==> src/rtl/multicycle_control_fsm.sv <==
// -----------------------------------------------------------------------------
// multicycle_control_fsm
//   Control sequencer for the multicycle RV32I core. Steps each instruction
//   through fetch / decode / execute / memory / writeback and drives the
//   datapath enables, operand selects and the sign_extend immediate select.
//
// Ports
//   clk, rst            rising-edge clock, synchronous active-high reset
//   opcode, funct3      instruction fields from IR (valid from DECODE on)
//   branch_taken        comparator result, consumed in BRANCH
//   mem_ready           memory completes the requested access this cycle
//   imm_sel             0 I, 1 S, 2 B, 3 U, 4 J
//   pc_write, ir_write  PC load / IR+old_pc load
//   mem_req, mem_we     memory request (held until mem_ready) and store flag
//   adr_src             memory address: 0 PC, 1 ALU out reg
//   reg_write           register file write enable
//   alu_src_a           0 PC, 1 old_pc, 2 rs1, 3 zero
//   alu_src_b           0 rs2, 1 imm, 2 const 4
//   alu_op              0 add, 1 sub, 2 funct-decoded
//   result_src          0 ALU out reg, 1 mem data reg, 2 ALU result
//   illegal_instr       one-cycle pulse on an unsupported opcode
//   mem_err             one-cycle pulse when a memory access times out
// -----------------------------------------------------------------------------
module multicycle_control_fsm #(
    parameter int MEM_TIMEOUT = 255
) (
    input  logic       clk,
    input  logic       rst,
    input  logic [6:0] opcode,
    input  logic [2:0] funct3,
    input  logic       branch_taken,
    input  logic       mem_ready,
    output logic [2:0] imm_sel,
    output logic       pc_write,
    output logic       ir_write,
    output logic       mem_req,
    output logic       mem_we,
    output logic       adr_src,
    output logic       reg_write,
    output logic [1:0] alu_src_a,
    output logic [1:0] alu_src_b,
    output logic [1:0] alu_op,
    output logic [1:0] result_src,
    output logic       illegal_instr,
    output logic       mem_err
);

    localparam int CW = (MEM_TIMEOUT < 2) ? 1 : $clog2(MEM_TIMEOUT + 1);
    localparam logic [CW-1:0] WAIT_LAST = CW'((MEM_TIMEOUT == 0) ? 0 : MEM_TIMEOUT - 1);

    localparam logic [6:0] OP_LOAD   = 7'h03;
    localparam logic [6:0] OP_STORE  = 7'h23;
    localparam logic [6:0] OP_RTYPE  = 7'h33;
    localparam logic [6:0] OP_ITYPE  = 7'h13;
    localparam logic [6:0] OP_BRANCH = 7'h63;
    localparam logic [6:0] OP_JAL    = 7'h6F;
    localparam logic [6:0] OP_JALR   = 7'h67;
    localparam logic [6:0] OP_LUI    = 7'h37;
    localparam logic [6:0] OP_AUIPC  = 7'h17;

    typedef enum logic [3:0] {
        S_FETCH, S_DECODE, S_MEM_ADR, S_MEM_RD, S_MEM_WB, S_MEM_WR, S_EXEC_R,
        S_EXEC_I, S_ALU_WB, S_BRANCH, S_JAL, S_JALR, S_LUI, S_AUIPC
    } state_t;

    state_t          state_reg, state_next;
    logic [CW-1:0]   wait_cnt_reg, wait_cnt_next;
    // High for the first cycle after reset: every output is held at zero so
    // an access interrupted by reset really drops before FETCH restarts.
    logic            init_reg;
    logic            in_mem_state;
    logic            timeout;

    // funct3 is consumed by the ALU decoder, not by the sequencer.
    logic unused_funct3;
    assign unused_funct3 = ^funct3;

    assign in_mem_state = !init_reg &&
                          (state_reg == S_FETCH || state_reg == S_MEM_RD || state_reg == S_MEM_WR);
    // The timeout cycle itself withdraws the request, so mem_ready is ignored there.
    assign timeout = in_mem_state && (MEM_TIMEOUT != 0) && (wait_cnt_reg == WAIT_LAST);

    // State register
    always_ff @(posedge clk) begin
        if (rst) begin
            state_reg    <= S_FETCH;
            wait_cnt_reg <= '0;
            init_reg     <= 1'b1;
        end else begin
            state_reg    <= state_next;
            wait_cnt_reg <= wait_cnt_next;
            init_reg     <= 1'b0;
        end
    end

    // Wait counter: consecutive requesting cycles without mem_ready.
    always_comb begin
        wait_cnt_next = '0;
        if (in_mem_state && !timeout && !mem_ready && (MEM_TIMEOUT != 0))
            wait_cnt_next = wait_cnt_reg + CW'(1);
    end

    // Next-state logic
    always_comb begin
        state_next = state_reg;
        if (init_reg || timeout) begin
            state_next = S_FETCH;
        end else begin
            case (state_reg)
                S_FETCH:   if (mem_ready) state_next = S_DECODE;
                S_DECODE: begin
                    case (opcode)
                        OP_LOAD, OP_STORE: state_next = S_MEM_ADR;
                        OP_RTYPE:          state_next = S_EXEC_R;
                        OP_ITYPE:          state_next = S_EXEC_I;
                        OP_BRANCH:         state_next = S_BRANCH;
                        OP_JAL:            state_next = S_JAL;
                        OP_JALR:           state_next = S_JALR;
                        OP_LUI:            state_next = S_LUI;
                        OP_AUIPC:          state_next = S_AUIPC;
                        default:           state_next = S_FETCH;
                    endcase
                end
                S_MEM_ADR: state_next = (opcode == OP_STORE) ? S_MEM_WR : S_MEM_RD;
                S_MEM_RD:  if (mem_ready) state_next = S_MEM_WB;
                S_MEM_WR:  if (mem_ready) state_next = S_FETCH;
                S_EXEC_R, S_EXEC_I, S_LUI, S_AUIPC: state_next = S_ALU_WB;
                default:   state_next = S_FETCH;
            endcase
        end
    end

    // Output logic
    always_comb begin
        imm_sel       = 3'd0;
        pc_write      = 1'b0;
        ir_write      = 1'b0;
        mem_req       = 1'b0;
        mem_we        = 1'b0;
        adr_src       = 1'b0;
        reg_write     = 1'b0;
        alu_src_a     = 2'd0;
        alu_src_b     = 2'd0;
        alu_op        = 2'd0;
        result_src    = 2'd0;
        illegal_instr = 1'b0;
        mem_err       = 1'b0;
        if (timeout) begin
            mem_err = 1'b1;
        end else if (!init_reg) begin
            case (state_reg)
                S_FETCH: begin
                    mem_req    = 1'b1;
                    alu_src_b  = 2'd2;
                    result_src = 2'd2;
                    ir_write   = mem_ready;
                    pc_write   = mem_ready;
                end
                S_DECODE: begin
                    // Branch target old_pc + immB lands in the ALU out reg.
                    alu_src_a = 2'd1;
                    alu_src_b = 2'd1;
                    imm_sel   = 3'd2;
                    case (opcode)
                        OP_LOAD, OP_STORE, OP_RTYPE, OP_ITYPE, OP_BRANCH,
                        OP_JAL, OP_JALR, OP_LUI, OP_AUIPC: illegal_instr = 1'b0;
                        default:                           illegal_instr = 1'b1;
                    endcase
                end
                S_MEM_ADR: begin
                    alu_src_a = 2'd2;
                    alu_src_b = 2'd1;
                    imm_sel   = (opcode == OP_STORE) ? 3'd1 : 3'd0;
                end
                S_MEM_RD: begin
                    mem_req = 1'b1;
                    adr_src = 1'b1;
                end
                S_MEM_WB: begin
                    reg_write  = 1'b1;
                    result_src = 2'd1;
                end
                S_MEM_WR: begin
                    mem_req = 1'b1;
                    mem_we  = 1'b1;
                    adr_src = 1'b1;
                end
                S_EXEC_R: begin
                    alu_src_a = 2'd2;
                    alu_op    = 2'd2;
                end
                S_EXEC_I: begin
                    alu_src_a = 2'd2;
                    alu_src_b = 2'd1;
                    alu_op    = 2'd2;
                end
                S_ALU_WB: reg_write = 1'b1;
                S_BRANCH: begin
                    alu_src_a = 2'd2;
                    alu_op    = 2'd1;
                    pc_write  = branch_taken;
                end
                S_JAL: begin
                    alu_src_a  = 2'd1;
                    alu_src_b  = 2'd1;
                    imm_sel    = 3'd4;
                    pc_write   = 1'b1;
                    reg_write  = 1'b1;
                    result_src = 2'd2;
                end
                S_JALR: begin
                    alu_src_a  = 2'd2;
                    alu_src_b  = 2'd1;
                    pc_write   = 1'b1;
                    reg_write  = 1'b1;
                    result_src = 2'd2;
                end
                S_LUI: begin
                    alu_src_a = 2'd3;
                    alu_src_b = 2'd1;
                    imm_sel   = 3'd3;
                end
                S_AUIPC: begin
                    alu_src_a = 2'd1;
                    alu_src_b = 2'd1;
                    imm_sel   = 3'd3;
                end
                default: ;
            endcase
        end
    end

endmodule

==> config.mk <==
export PLATFORM = asap7
export DESIGN_NAME = multicycle_control_fsm
export DESIGN_NICKNAME = d
export VERILOG_FILES = /design/src/rtl/multicycle_control_fsm.sv
export SDC_FILE = /design/constraint.sdc
export NUM_CORES = 1
export LEC_CHECK = 0
export BUFFER_PORTS_ARGS = -buffer_cell BUFx2_ASAP7_75t_R
export CORE_UTILIZATION = 30
export CORNER = TC
export DETAILED_ROUTE_END_ITERATION = 16
export GPL_TIMING_DRIVEN = 0
export PLACE_DENSITY = 0.6
export SYNTH_ARGS = -nofsm -noshare
export SYNTH_HDL_FRONTEND = slang
export SYNTH_SLANG_ARGS = --single-unit
export TNS_END_PERCENT = 30
==> constraint.sdc <==
# times in ps, capacitances in fF
create_clock -name clk -period 610 [get_ports clk]
set_clock_uncertainty 20 [all_clocks]
set_input_delay 30.5 -clock clk [delete_from_list [all_inputs] [get_ports clk]]
set_output_delay 30.5 -clock clk [all_outputs]
set_load 1 [all_outputs]
* Word-level counts from Yosys, hierarchy flattened
Index checks and enable logic that the tools add are counted.
** Storage, ports and cells
- Bits in registers :: 13
- Input port bits :: 14
- Output and inout bits :: 19
- Word-level logic and storage cells :: 104
** Operators by class
- Add/subtract/negate cells :: 1
- Equal/unequal tests :: 26
- Multiplexer cells :: 46
- Bitwise logic cells :: 1
- Reductions and logical operators :: 27
** Operators with widths (count)
- $pmux W4 S8 :: 1
- $eq A4 B4 Y1 const B :: 6
- $mux W1 :: 24
- $pmux W4 S6 :: 1
- $eq A7 B6 Y1 const B :: 3
- $eq A7 B7 Y1 const B :: 3
- $eq A4 B3 Y1 const B :: 4
- $mux W2 :: 8
- $eq A7 B5 Y1 const B :: 2
- $reduce_or A2 Y1 :: 7
- $mux W4 :: 3
- $pmux W2 S2 :: 3
- $pmux W3 S4 :: 1
- $mux W3 :: 3
- $reduce_or A3 Y1 :: 3
- $reduce_or A9 Y1 :: 1
- $add A8 B1 Y8 const B :: 1
- $eq A4 B2 Y1 const B :: 2
- $eq A8 B8 Y1 const B :: 1
- $reduce_or A4 Y1 :: 2
- $eq A7 B2 Y1 const B :: 1
- $reduce_or A7 Y1 :: 1
- $ne A2 B2 Y1 const B :: 3
- $pmux W2 S3 :: 1
- 9 further kinds :: 16

* Logic depth before layout (Yosys ltp)
Gate-level depths: netlist of run 1.
- Word-level depth :: 10
- Gate-level depth with buffers :: 5
- Mapped depth without buffers :: 5

* Worst setup path before layout of run 1
No wires, ideal clock.
- Path kind :: register -> register
- Start :: register state_reg[2]
- End :: register wait_cnt_reg[2]
- Library setup time :: 20.3 ps
- Arrival :: 233.7 ps
- Data required time :: 569.7 ps
- Setup slack :: 336.0 ps
- Cell stages (with the launch flop) :: 6
- Path buffers :: 0
- Period minus slack after synthesis :: 274.0 ps
- Cells stage by stage :: DFFHQNx1 INVx1 AND3x1 OA211x2 AND4x2 AND3x1
** Between the ends
- Word-level cells in the longest chain between the ends :: 10
- Elaborated cells between the ends (all ways) :: 12
- Those cells by class :: eq/ne (2); bitwise (1); reduce/logical (9)
** RTL lines
- start: declaration :: line 66 : state_t state_reg, state_next;
- start signal: assignment :: line 90 : state_reg <= state_next;
- $eq A4 B2 Y1 or $logic_not A4 Y1 (tied branches) :: line 79 : (state_reg == S_FETCH || state_reg == S_MEM_RD || state_reg == S_MEM_WR);
- $logic_or A1 B1 Y1 :: line 79
- $logic_or A1 B1 Y1 * :: line 79
- $logic_and A1 B1 Y1 * :: line 78 : assign in_mem_state = !init_reg &&
- $logic_and A1 B1 Y1 :: line 81 : assign timeout = in_mem_state && (MEM_TIMEOUT != 0) && (wait_cnt_reg == WAIT_LAST);
- $logic_not A1 Y1 :: line 99 : if (in_mem_state && !timeout && !mem_ready && (MEM_TIMEOUT != 0))
- $logic_and A1 B1 Y1 * (2 in a row) :: line 99
- $not A1 Y1 (no source line) *
- $reduce_or A2 Y1 (no source line) *
- end signal: assignment :: line 91 : wait_cnt_reg <= wait_cnt_next;
- end: declaration :: line 67 : logic [CW-1:0] wait_cnt_reg, wait_cnt_next;
Mark *: on every way between the ends. The rest lies on a longest branch, timed or not.
A chain may end at the register's enable or synchronous reset.

* Worst setup path in the final report of run 1
- Start :: register state_reg[1]
- End :: output port mem_we
** Between the ends
- Word-level cells in the longest chain between the ends :: 6
- Elaborated cells between the ends (all ways) :: 10
- Those cells by class :: eq/ne (2); mux (3); reduce/logical (5)
** RTL lines
- $eq A4 B2 Y1 or $logic_not A4 Y1 (tied branches) :: line 79
- $logic_or A1 B1 Y1 (2 in a row) :: line 79
- $logic_and A1 B1 Y1 :: line 78
- $logic_and A1 B1 Y1 :: line 81
- $mux W1 * :: line 148 : if (timeout) begin
- end: declaration :: line 37 : output logic mem_we,
Marked as above.

==> impl_metrics.env, run 1 <==
export IMPL_fin_nets=185
export IMPL_wl_per_cell_um=1.46
export IMPL_first_iter_violations=22
export IMPL_leakagePower_nw=18.1
export IMPL_clockBufferDepth=2
export IMPL_place_inst=216
export IMPL_crit_path_max_fanout=10
export IMPL_largest_reg_flops=8
export IMPL_max_stage_delay_ps=64
export IMPL_ys_types=26
export IMPL_nFillCells=269
export IMPL_reg2reg_to="wait_cnt_reg[5]"
export IMPL_drive_gt1_share_pct=48.2
export IMPL_portBuffers=29
export IMPL_cts_tree="built"
export IMPL_reg2reg_from="state_reg[2]"
export IMPL_die_y_um=9.13
export IMPL_initial_core_util_pct=30.7
export IMPL_fin_util_pct=38.9
export IMPL_layout_setup_ws_ps=257
export IMPL_crit_path_end_kind="output port"
export IMPL_drv_cap=0
export IMPL_cts_sinks=13
export IMPL_cp_slowest_cell="DFFHQNx1"
export IMPL_drtPass1Iterations=3
export IMPL_via_per_inst=6.07
export IMPL_drv_slew=0
export IMPL_path_delay_family="simple AND/OR/NAND/NOR gates"
export IMPL_power_uw=54.2
export IMPL_fin_crit_ps=353
export IMPL_ff2ff_path_depth=5
export IMPL_grt_first_pass_wirelength_um=557
export IMPL_path_clk_slew_ps=23
export IMPL_hpwlAfterDp_um=260
export IMPL_tightest_slew_ps=71.9
export IMPL_core_area_um2=49.7
export IMPL_tns_ps=0
export IMPL_hold_class="input pin to register"
export IMPL_critPathLaunchType="register"
export IMPL_fmax_mhz=2830
export IMPL_hp_start="rst"
export IMPL_htreeDepth=1
export IMPL_clk_latency_ps=41
export IMPL_ys_ff_latch=13
export IMPL_std_cell_rows=26
export IMPL_cts_resized=0
export IMPL_regArea_um2=3.79
export IMPL_io_pins=33
export IMPL_final_cells=222
export IMPL_finalHoldViolCount=0
export IMPL_path_buf_inv=2
export IMPL_gr_total_overflow=0
export IMPL_synth_cells=135
export IMPL_place_area_um2=18.9
export IMPL_hold_end="init_reg"
export IMPL_syn_num_nets=149
export IMPL_grt_use_total_pct=4.87
export IMPL_slew_headroom_pct=77.5
export IMPL_post_route_drc_count=0
export IMPL_vdd_drop_max_uv=631
export IMPL_whs_path_depth=3
export IMPL_totalWireLength_um=325
export IMPL_area_growth_pct=26.6
export IMPL_dp_slack_ps=305
export IMPL_rsz0062_at_grt="no"
export IMPL_min_period_over_period_pct=57.9
export IMPL_cp_cell_sequence="INVx1 -> OR3x1 -> AO211x2 -> OA21x2 -> AND5x1 -> BUFx2"
export IMPL_setup_viol=0
export IMPL_die_x_um=9.13
export IMPL_gp_congestion=0.491
export IMPL_synth_warnings=1
export IMPL_grt_max_degree=11
export IMPL_avgSynthCellArea_um2=0.113
export IMPL_timing_hold_ws_ps=4.97
export IMPL_required_ps=560
export IMPL_dieArea_um2=83.4
export IMPL_root_buffer="BUFx2"
export IMPL_cts_buffers=3
export IMPL_worstSetupStartpoint="state_reg[1]"
export IMPL_ant_nets=0
export IMPL_status="completed"
export IMPL_yosysSeqAreaShare_pct=24.8
export IMPL_arrival_ps=303
export IMPL_r2r_slack_ps=316
export IMPL_dr_total_vias=1348
export IMPL_synth_cell_area_um2=15.3
export IMPL_fin_area_um2=19.3
export IMPL_critPathKind="register to output port"
export IMPL_p_per_area_nw_per_um2=2810
export IMPL_multiInputGateArea_um2=10.5
export IMPL_grt_pass1_vias=1303
export IMPL_insertedDiodeCount=0
## worst max-delay path by stage
stage | depth (start not counted) | end | slack (ps)
finish | 6 | mem_we | 257
global route | 6 | mem_we | 243
CTS | 6 | mem_we | 255
detailed placement | 6 | mem_we | 305
global placement | 6 | mem_we | 306
floorplan | 5 | wait_cnt_reg[2] | 336
## cells in the mapped netlist
library cell,count,share of area (%)
AND4x2,1,0.76
NAND2x1,8,4.6
AOI21x1,1,0.76
AND5x1,2,1.5
DFFHQNx1,13,25
BUFx2,5,2.4
NOR2x1,3,1.7
AND2x2,14,8.0
OAI21x1,1,0.76
XOR2x2,3,3.2
OR5x1,1,0.76
XNOR2x2,2,2.1
OR2x2,3,1.7
INVx1,14,4.0
AO32x1,1,0.76
OR2x4,1,0.76
AND4x1,10,6.7
OR3x1,6,3.4
OR4x1,4,2.7
AO21x1,3,1.7
AO211x2,1,1.5
AND3x1,19,11
OA211x2,9,6.9
AO33x2,1,0.96
OA21x2,7,4.7
AO221x1,2,1.9
## cell usage in the layout (no fill, tap or decap), types with 3 or more instances in the layout
cell type and count:
AND4x1 10, AND2x2 14, AO21x1 3, OR4x1 4
BUFx2 40, AND3x1 19, OA21x2 7, NAND2x1 8
OA211x2 9, XOR2x2 3, OR3x1 6, OR2x2 3
DFFHQNx1 13, NOR2x1 3, INVx1 14
## cells by family (layout without fill, tap and decap cells)
family	count (synthesis)	after routing	share of synthesized area, %
AO/OA/AOI/OAI	26	26	20.0
buffers and inverters	19	54	6.40
AND/OR/NAND/NOR	72	72	43.6
XOR/XNOR	5	5	5.25
flip-flops	13	13	24.8
## routing by layer
metal / routed length [µm] / global-route usage (%) / part of all wire (%)
M3: 156 / 9.57 / 48
M4: 17 / 1.20 / 5.2
M5: 12 / 1.80 / 3.7
M6: 0 / 0 / 0
M7: 0 / 0 / 0
M2: 139 / 11.0 / 43
## layout make-up
cell class / count / share of cell area, %
repair buffers: 31 / 11.7
well taps: 52 / 7.84
inverters: 14 / 3.17
flip-flops and latches: 13 / 19.6
plain buffers: 5 / 1.89
clock buffers: 4 / 1.51
multi-input cells: 103 / 54.3
## where the power goes
group	switching (mW)	internal (mW)	total, mW
clock	0.00782	0.00665	0.0145
combinational	0.00640	0.00720	0.0136
sequential	0.000635	0.0255	0.0261
total	0.0149	0.0394	0.0542
## what timing repair did
action | CTS | global route
hold buffers | 2 | 0
setup buffers | 0 | 0
hold endpoints to repair | 1 | 0
## worst reg2reg max path: cells and delay by family (launching register included)
| kind | cells | stage delay (ps) |
|---|---|---|
| AOI/OAI and AO/OA | 1 | 30 |
| and+or+nand+nor | 3 | 117 |
| buffers and inverters | 1 | 43 |
| DFF | 1 | 73 |
No activity file was read; power rests on OpenSTA's default activity.
==> run 2, diff against run 1 <==
==> constraint.sdc (replaced) <==
# times in ps, capacitances in fF
create_clock -name clk -period 370 [get_ports clk]
set_clock_uncertainty 20 [all_clocks]
set_input_delay 18.5 -clock clk [delete_from_list [all_inputs] [get_ports clk]]
set_output_delay 18.5 -clock clk [all_outputs]
set_load 1 [all_outputs]
==> run 2 against run 1 <==
  * Final cell count increased by 0.45%
  * Worst hold slack better by 3.8 ps
  * Sequential share of layout area down 0.074 points
==> impl_metrics.env, run 2 (synthesized netlist as in run 1, its figures left out) <==
export IMPL_status="completed"
export IMPL_drtPass1Iterations=3
export IMPL_crit_path_end_kind="output port"
export IMPL_crit_path_max_fanout=10
export IMPL_die_x_um=9.13
export IMPL_regArea_um2=3.79
export IMPL_hold_class="input pin to register"
export IMPL_ant_nets=0
export IMPL_min_period_over_period_pct=92.3
export IMPL_tns_ps=0
export IMPL_finalHoldViolCount=0
export IMPL_m4_length_um=17
export IMPL_max_stage_delay_ps=64
export IMPL_setup_viol=0
export IMPL_hp_start="mem_ready"
export IMPL_totalWireLength_um=326
export IMPL_grtUsagem2_pct=11.0
export IMPL_fin_crit_ps=341
export IMPL_layout_setup_ws_ps=28.5
export IMPL_insertedDiodeCount=0
export IMPL_tightest_slew_ps=72.4
export IMPL_dp_slack_ps=75.3
export IMPL_leakagePower_nw=18.1
export IMPL_hold_end="wait_cnt_reg[6]"
export IMPL_cts_sinks=13
export IMPL_root_buffer="BUFx2"
export IMPL_clk_latency_ps=41
export IMPL_critPathLaunchType="register"
export IMPL_grt_pass1_vias=1303
export IMPL_r2r_slack_ps=75
export IMPL_postCtsSetupRepairBufs=0
export IMPL_timing_hold_ws_ps=8.73
export IMPL_fin_area_um2=19.4
export IMPL_arrival_ps=303
export IMPL_worstSetupStartpoint="state_reg[1]"
export IMPL_drive_gt1_share_pct=48.5
export IMPL_portBuffers=29
export IMPL_swShare_pct=27.3
export IMPL_cts_buffers=3
export IMPL_slew_headroom_pct=77.4
export IMPL_grt_max_degree=11
export IMPL_grtUsagem3_pct=9.57
export IMPL_grt_util_m4_pct=1.20
export IMPL_initial_core_util_pct=30.7
export IMPL_p_per_area_nw_per_um2=4610
export IMPL_reg2reg_to="wait_cnt_reg[5]"
export IMPL_critPathKind="register to output port"
export IMPL_wl_per_cell_um=1.46
export IMPL_grt_first_pass_wirelength_um=557
export IMPL_p_sw_uw=24.4
export IMPL_dr_total_vias=1355
export IMPL_cp_slowest_cell="DFFHQNx1"
export IMPL_wl_m2_um=139
export IMPL_htreeDepth=1
export IMPL_post_route_drc_count=0
export IMPL_area_growth_pct=27.1
export IMPL_reg2reg_from="state_reg[2]"
export IMPL_fin_nets=186
export IMPL_power_frac_comb_pct=25.3
export IMPL_drv_cap=0
export IMPL_core_area_um2=49.7
export IMPL_wl_m3_um=156
export IMPL_std_cell_rows=26
export IMPL_gp_congestion=0.491
export IMPL_clockBufferDepth=2
export IMPL_path_clk_slew_ps=23
export IMPL_whs_path_depth=4
export IMPL_nFillCells=270
export IMPL_hpwlAfterDp_um=260
export IMPL_cts_tree="built"
export IMPL_cts_resized=0
export IMPL_rsz0062_at_grt="no"
export IMPL_required_ps=332
export IMPL_layout_common_cells="BUFx2 (41), AND3x1 (19), INVx1 (14), AND2x2 (14), DFFHQNx1 (13)"
export IMPL_drv_slew=0
export IMPL_ff2ff_path_depth=5
export IMPL_place_area_um2=18.9
export IMPL_largest_reg_flops=8
export IMPL_fin_util_pct=39.1
export IMPL_via_per_inst=6.08
export IMPL_grt_busiest_layer="M2"
export IMPL_cp_cell_sequence="INVx1 -> OR3x1 -> AO211x2 -> OA21x2 -> AND5x1 -> BUFx2"
export IMPL_cts_hold_buffers_added=3
export IMPL_io_pins=33
export IMPL_fmax_mhz=2930
export IMPL_gr_total_overflow=0
export IMPL_die_y_um=9.13
export IMPL_p_clk_share_pct=26.5
export IMPL_vdd_drop_max_uv=1040
export IMPL_layout_commonest_cell="BUFx2"
export IMPL_dieArea_um2=83.4
export IMPL_grt_use_total_pct=4.87
export IMPL_multiInputGateArea_um2=10.5
export IMPL_seq_power_share_pct=48.2
export IMPL_internal_power_uw=65.0
export IMPL_first_iter_violations=32
run 2: worst max-delay path: cells and delay by family, from the launching register on:
family / cells / cell delay [ps]
AOI/OAI and AO/OA: 2 / 61
DFF: 1 / 64
buffers and inverters: 2 / 64
and+or+nand+nor: 2 / 72
run 2: how the worst max path moves through the flow:
stage / slack, ps / to / cells after the start
floorplan: 96 / wait_cnt_reg[2] / 5
global route: 15 / mem_we / 6
finish: 29 / mem_we / 6
CTS: 27 / mem_we / 6
global placement: 77 / wait_cnt_reg[5] / 5
detailed placement: 75 / wait_cnt_reg[5] / 5
run 2: cell type report:
| type | instances | area share, % |
|---|---|---|
| repair buffers | 32 | 12.0 |
| well taps | 52 | 7.81 |
| clock buffers | 4 | 1.50 |
| plain buffers | 5 | 1.88 |
| flip-flops and latches | 13 | 19.5 |
| multi-input cells | 103 | 54.1 |
| inverters | 14 | 3.16 |
run 2: power groups by stage:
| stage | logic [mW] | clock network (mW) | registers [mW] |
|---|---|---|---|
| global placement | 0.0219 | 0 | 0.0448 |
| CTS | 0.0227 | 0.0244 | 0.0431 |
| global route | 0.0237 | 0.0259 | 0.0431 |
| detailed placement | 0.0221 | 0 | 0.0448 |
| floorplan | 0.0155 | 0 | 0.0447 |
| finish | 0.0226 | 0.0238 | 0.0431 |
run 2: layer usage:
metal | share of wire, % | vias up
M5 | 3.7 | 0
M2 | 43 | 710
M4 | 5.2 | 14
M6 | 0 | 0
M1 | - | 566
M7 | 0 | -
M3 | 48 | 65
run 2: metrics by stage:
step	std cells	power, mW
final	223	0.0895
after CTS	223	0.0902
after global routing	223	0.0928
after detailed placement	216	0.0670
after global placement	216	0.0667
after floorplan	135	0.0602
==> run 3, diff against run 2 <==
--- a/config.mk
+++ b/config.mk
@@ -5,6 +5,7 @@
 export SDC_FILE = /design/constraint.sdc
 export NUM_CORES = 1
 export LEC_CHECK = 0
+export ABC_AREA = 1
 export BUFFER_PORTS_ARGS = -buffer_cell BUFx2_ASAP7_75t_R
 export CORE_UTILIZATION = 30
 export CORNER = TC
==> run 3 against run 2 <==
  * Worst hold slack worse by 6.8 ps
  * Clock-buffer cell count unchanged
  * Non-clock buffer count down 4
  * Synthesized cell count up 8.9%
  * Die area up 6.7%
  * Sequential share of layout area down 1.3 points
  * Total power down 4.6%
  * Worst setup slack better by 4.9 ps
  * Wire length down 18%
  * Largest cell class unchanged
  * Largest power group unchanged
==> impl_metrics.env, run 3 <==
export IMPL_ff2ff_path_depth=7
export IMPL_yosys_top_cells_area="DFFHQNx1 (23%), NOR2x1 (11%), NAND2x1 (8.4%)"
export IMPL_gr_total_overflow=0
export IMPL_cts_hold_buffers_added=3
export IMPL_dp_slack_ps=82.0
export IMPL_r2r_slack_ps=93
export IMPL_required_ps=332
export IMPL_yosysSeqAreaShare_pct=22.8
export IMPL_core_area_um2=53.9
export IMPL_crit_path_end_kind="output port"
export IMPL_reg2reg_to="state_reg[0]"
export IMPL_p_per_area_nw_per_um2=4110
export IMPL_drtPass1Iterations=2
export IMPL_dr_total_vias=1161
export IMPL_ys_types=24
export IMPL_grt_max_degree=11
export IMPL_die_x_um=9.44
export IMPL_rsz0062_at_grt="no"
export IMPL_portBuffers=29
export IMPL_wl_per_cell_um=1.13
export IMPL_layout_commonest_cell="BUFx2"
export IMPL_synth_top_area_share_pct=22.8
export IMPL_layout_common_cells="BUFx2 (37), NOR2x1 (21), INVx1 (19)"
export IMPL_ys_ff_latch=13
export IMPL_synth_cells=147
export IMPL_postCtsSetupRepairBufs=0
export IMPL_hp_start="opcode[2]"
export IMPL_avgSynthCellArea_um2=0.113
export IMPL_drive_gt1_share_pct=43.2
export IMPL_ys_top_cells_by_count="NOR2x1 (21), INVx1 (19), NAND2x1 (16)"
export IMPL_io_pins=33
export IMPL_post_route_drc_count=0
export IMPL_reg2reg_from="state_reg[1]"
export IMPL_min_period_over_period_pct=91.0
export IMPL_arrival_ps=298
export IMPL_whs_path_depth=5
export IMPL_initial_core_util_pct=30.8
export IMPL_wl_m2_um=109
export IMPL_fin_nets=198
export IMPL_insertedDiodeCount=0
export IMPL_root_buffer="BUFx2"
export IMPL_yosysMostFrequentCell="NOR2x1"
export IMPL_leakagePower_nw=19.1
export IMPL_fmax_mhz=2970
export IMPL_slew_headroom_pct=78.4
export IMPL_die_y_um=9.44
export IMPL_grt_use_total_pct=3.94
export IMPL_hold_class="input pin to register"
export IMPL_clockBufferDepth=2
export IMPL_tns_ps=0
export IMPL_cts_buffers=3
export IMPL_wl_m3_um=126
export IMPL_ant_nets=0
export IMPL_layout_setup_ws_ps=33.4
export IMPL_power_uw=85.4
export IMPL_fin_crit_ps=337
export IMPL_m4_length_um=21
export IMPL_cts_resized=0
export IMPL_gp_congestion=0.504
export IMPL_status="completed"
export IMPL_drv_cap=0
export IMPL_tightest_slew_ps=69.1
export IMPL_cts_tree="built"
export IMPL_hpwlAfterDp_um=239
export IMPL_htreeDepth=1
export IMPL_crit_path_max_fanout=7
export IMPL_grt_first_pass_wirelength_um=467
export IMPL_dieArea_um2=89.0
export IMPL_area_growth_pct=25.3
export IMPL_syn_num_nets=161
export IMPL_finalHoldViolCount=0
export IMPL_async_flop_share_pct=0
export IMPL_critPathKind="register to output port"
export IMPL_via_per_inst=4.90
export IMPL_totalWireLength_um=268
export IMPL_path_clk_slew_ps=24
export IMPL_synth_flop_cell="DFFHQNx1"
export IMPL_drv_slew=0
export IMPL_vdd_drop_max_uv=1090
export IMPL_std_cell_rows=27
export IMPL_synth_cell_area_um2=16.6
export IMPL_first_iter_violations=14
export IMPL_cts_sinks=13
export IMPL_critPathLaunchType="register"
export IMPL_grt_pass1_vias=1211
export IMPL_synth_warnings=1
export IMPL_hold_end="state_reg[3]"
export IMPL_largest_reg_flops=8
export IMPL_clk_latency_ps=41
export IMPL_dr_max_layer_used="M5"
export IMPL_setup_viol=0
export IMPL_synth_area_leader_cell="DFFHQNx1"
export IMPL_timing_hold_ws_ps=1.93
[run 3: critical path: stages (launching register included)]
cell and delay, ps:
DFFHQNx1 75, INVx5 22, NOR2x2 22, NAND2x2 27, NAND3x2 19, AOI21x1 36, AND3x1 34, BUFx2 19
[run 3: metrics by stage]
| stage | utilization (%) | instance area [µm²] | instances |
|---|---|---|---|
| 6_report | 38.6 | 20.8 | 237 |
| 5_1_grt | 38.6 | 20.8 | 237 |
| 4_1_cts | 38.6 | 20.8 | 237 |
| 3_5_place_dp | 37.6 | 20.3 | 230 |
| 3_3_place_gp | 37.6 | 20.3 | 230 |
| 2_1_floorplan | - | 16.6 | 147 |
[run 3: report_power, final]
group / internal (mW) / switching, mW / total [mW]
Sequential: 0.0418 / 0.000879 / 0.0427
Clock: 0.0110 / 0.0134 / 0.0244
Combinational: 0.00783 / 0.0105 / 0.0183
[run 3: cell type report]
type	instances	area, µm²
plain buffers	1	0.0729
clock buffers	4	0.292
fillers	303	33.1
inverters	21	0.991
multi-input cells	112	11.7
flip-flops and latches	13	3.79
well taps	54	1.57
repair buffers	32	2.33
[run 3: cells by family after synthesis]
| group | count (synthesis) | share of synthesized area [%] |
|---|---|---|
| flops | 13 | 22.8 |
| simple gates | 82 | 49.5 |
| buf+inv | 22 | 6.41 |
| xor+xnor | 6 | 5.80 |
| compound gates | 24 | 15.5 |
[run 3: how the worst max path moves through the flow]
stage / cells after the start / slack (ps) / start / to
after floorplan: 7 / 108 / state_reg[1] / state_reg[0]
final: 7 / 33 / state_reg[1] / mem_we
after global routing: 7 / 19 / state_reg[1] / mem_we
after global placement: 7 / 82 / state_reg[1] / mem_we
after CTS: 7 / 32 / state_reg[1] / mem_we
after detailed placement: 7 / 82 / state_reg[1] / mem_we
[run 3: per-layer routing]
layer | GRT usage, % | vias up
M1 | - | 533
M2 | 8.16 | 575
M3 | 8.02 | 38
M4 | 1.43 | 15
M5 | 1.45 | 0
M6 | 0 | 0
M7 | 0 | -
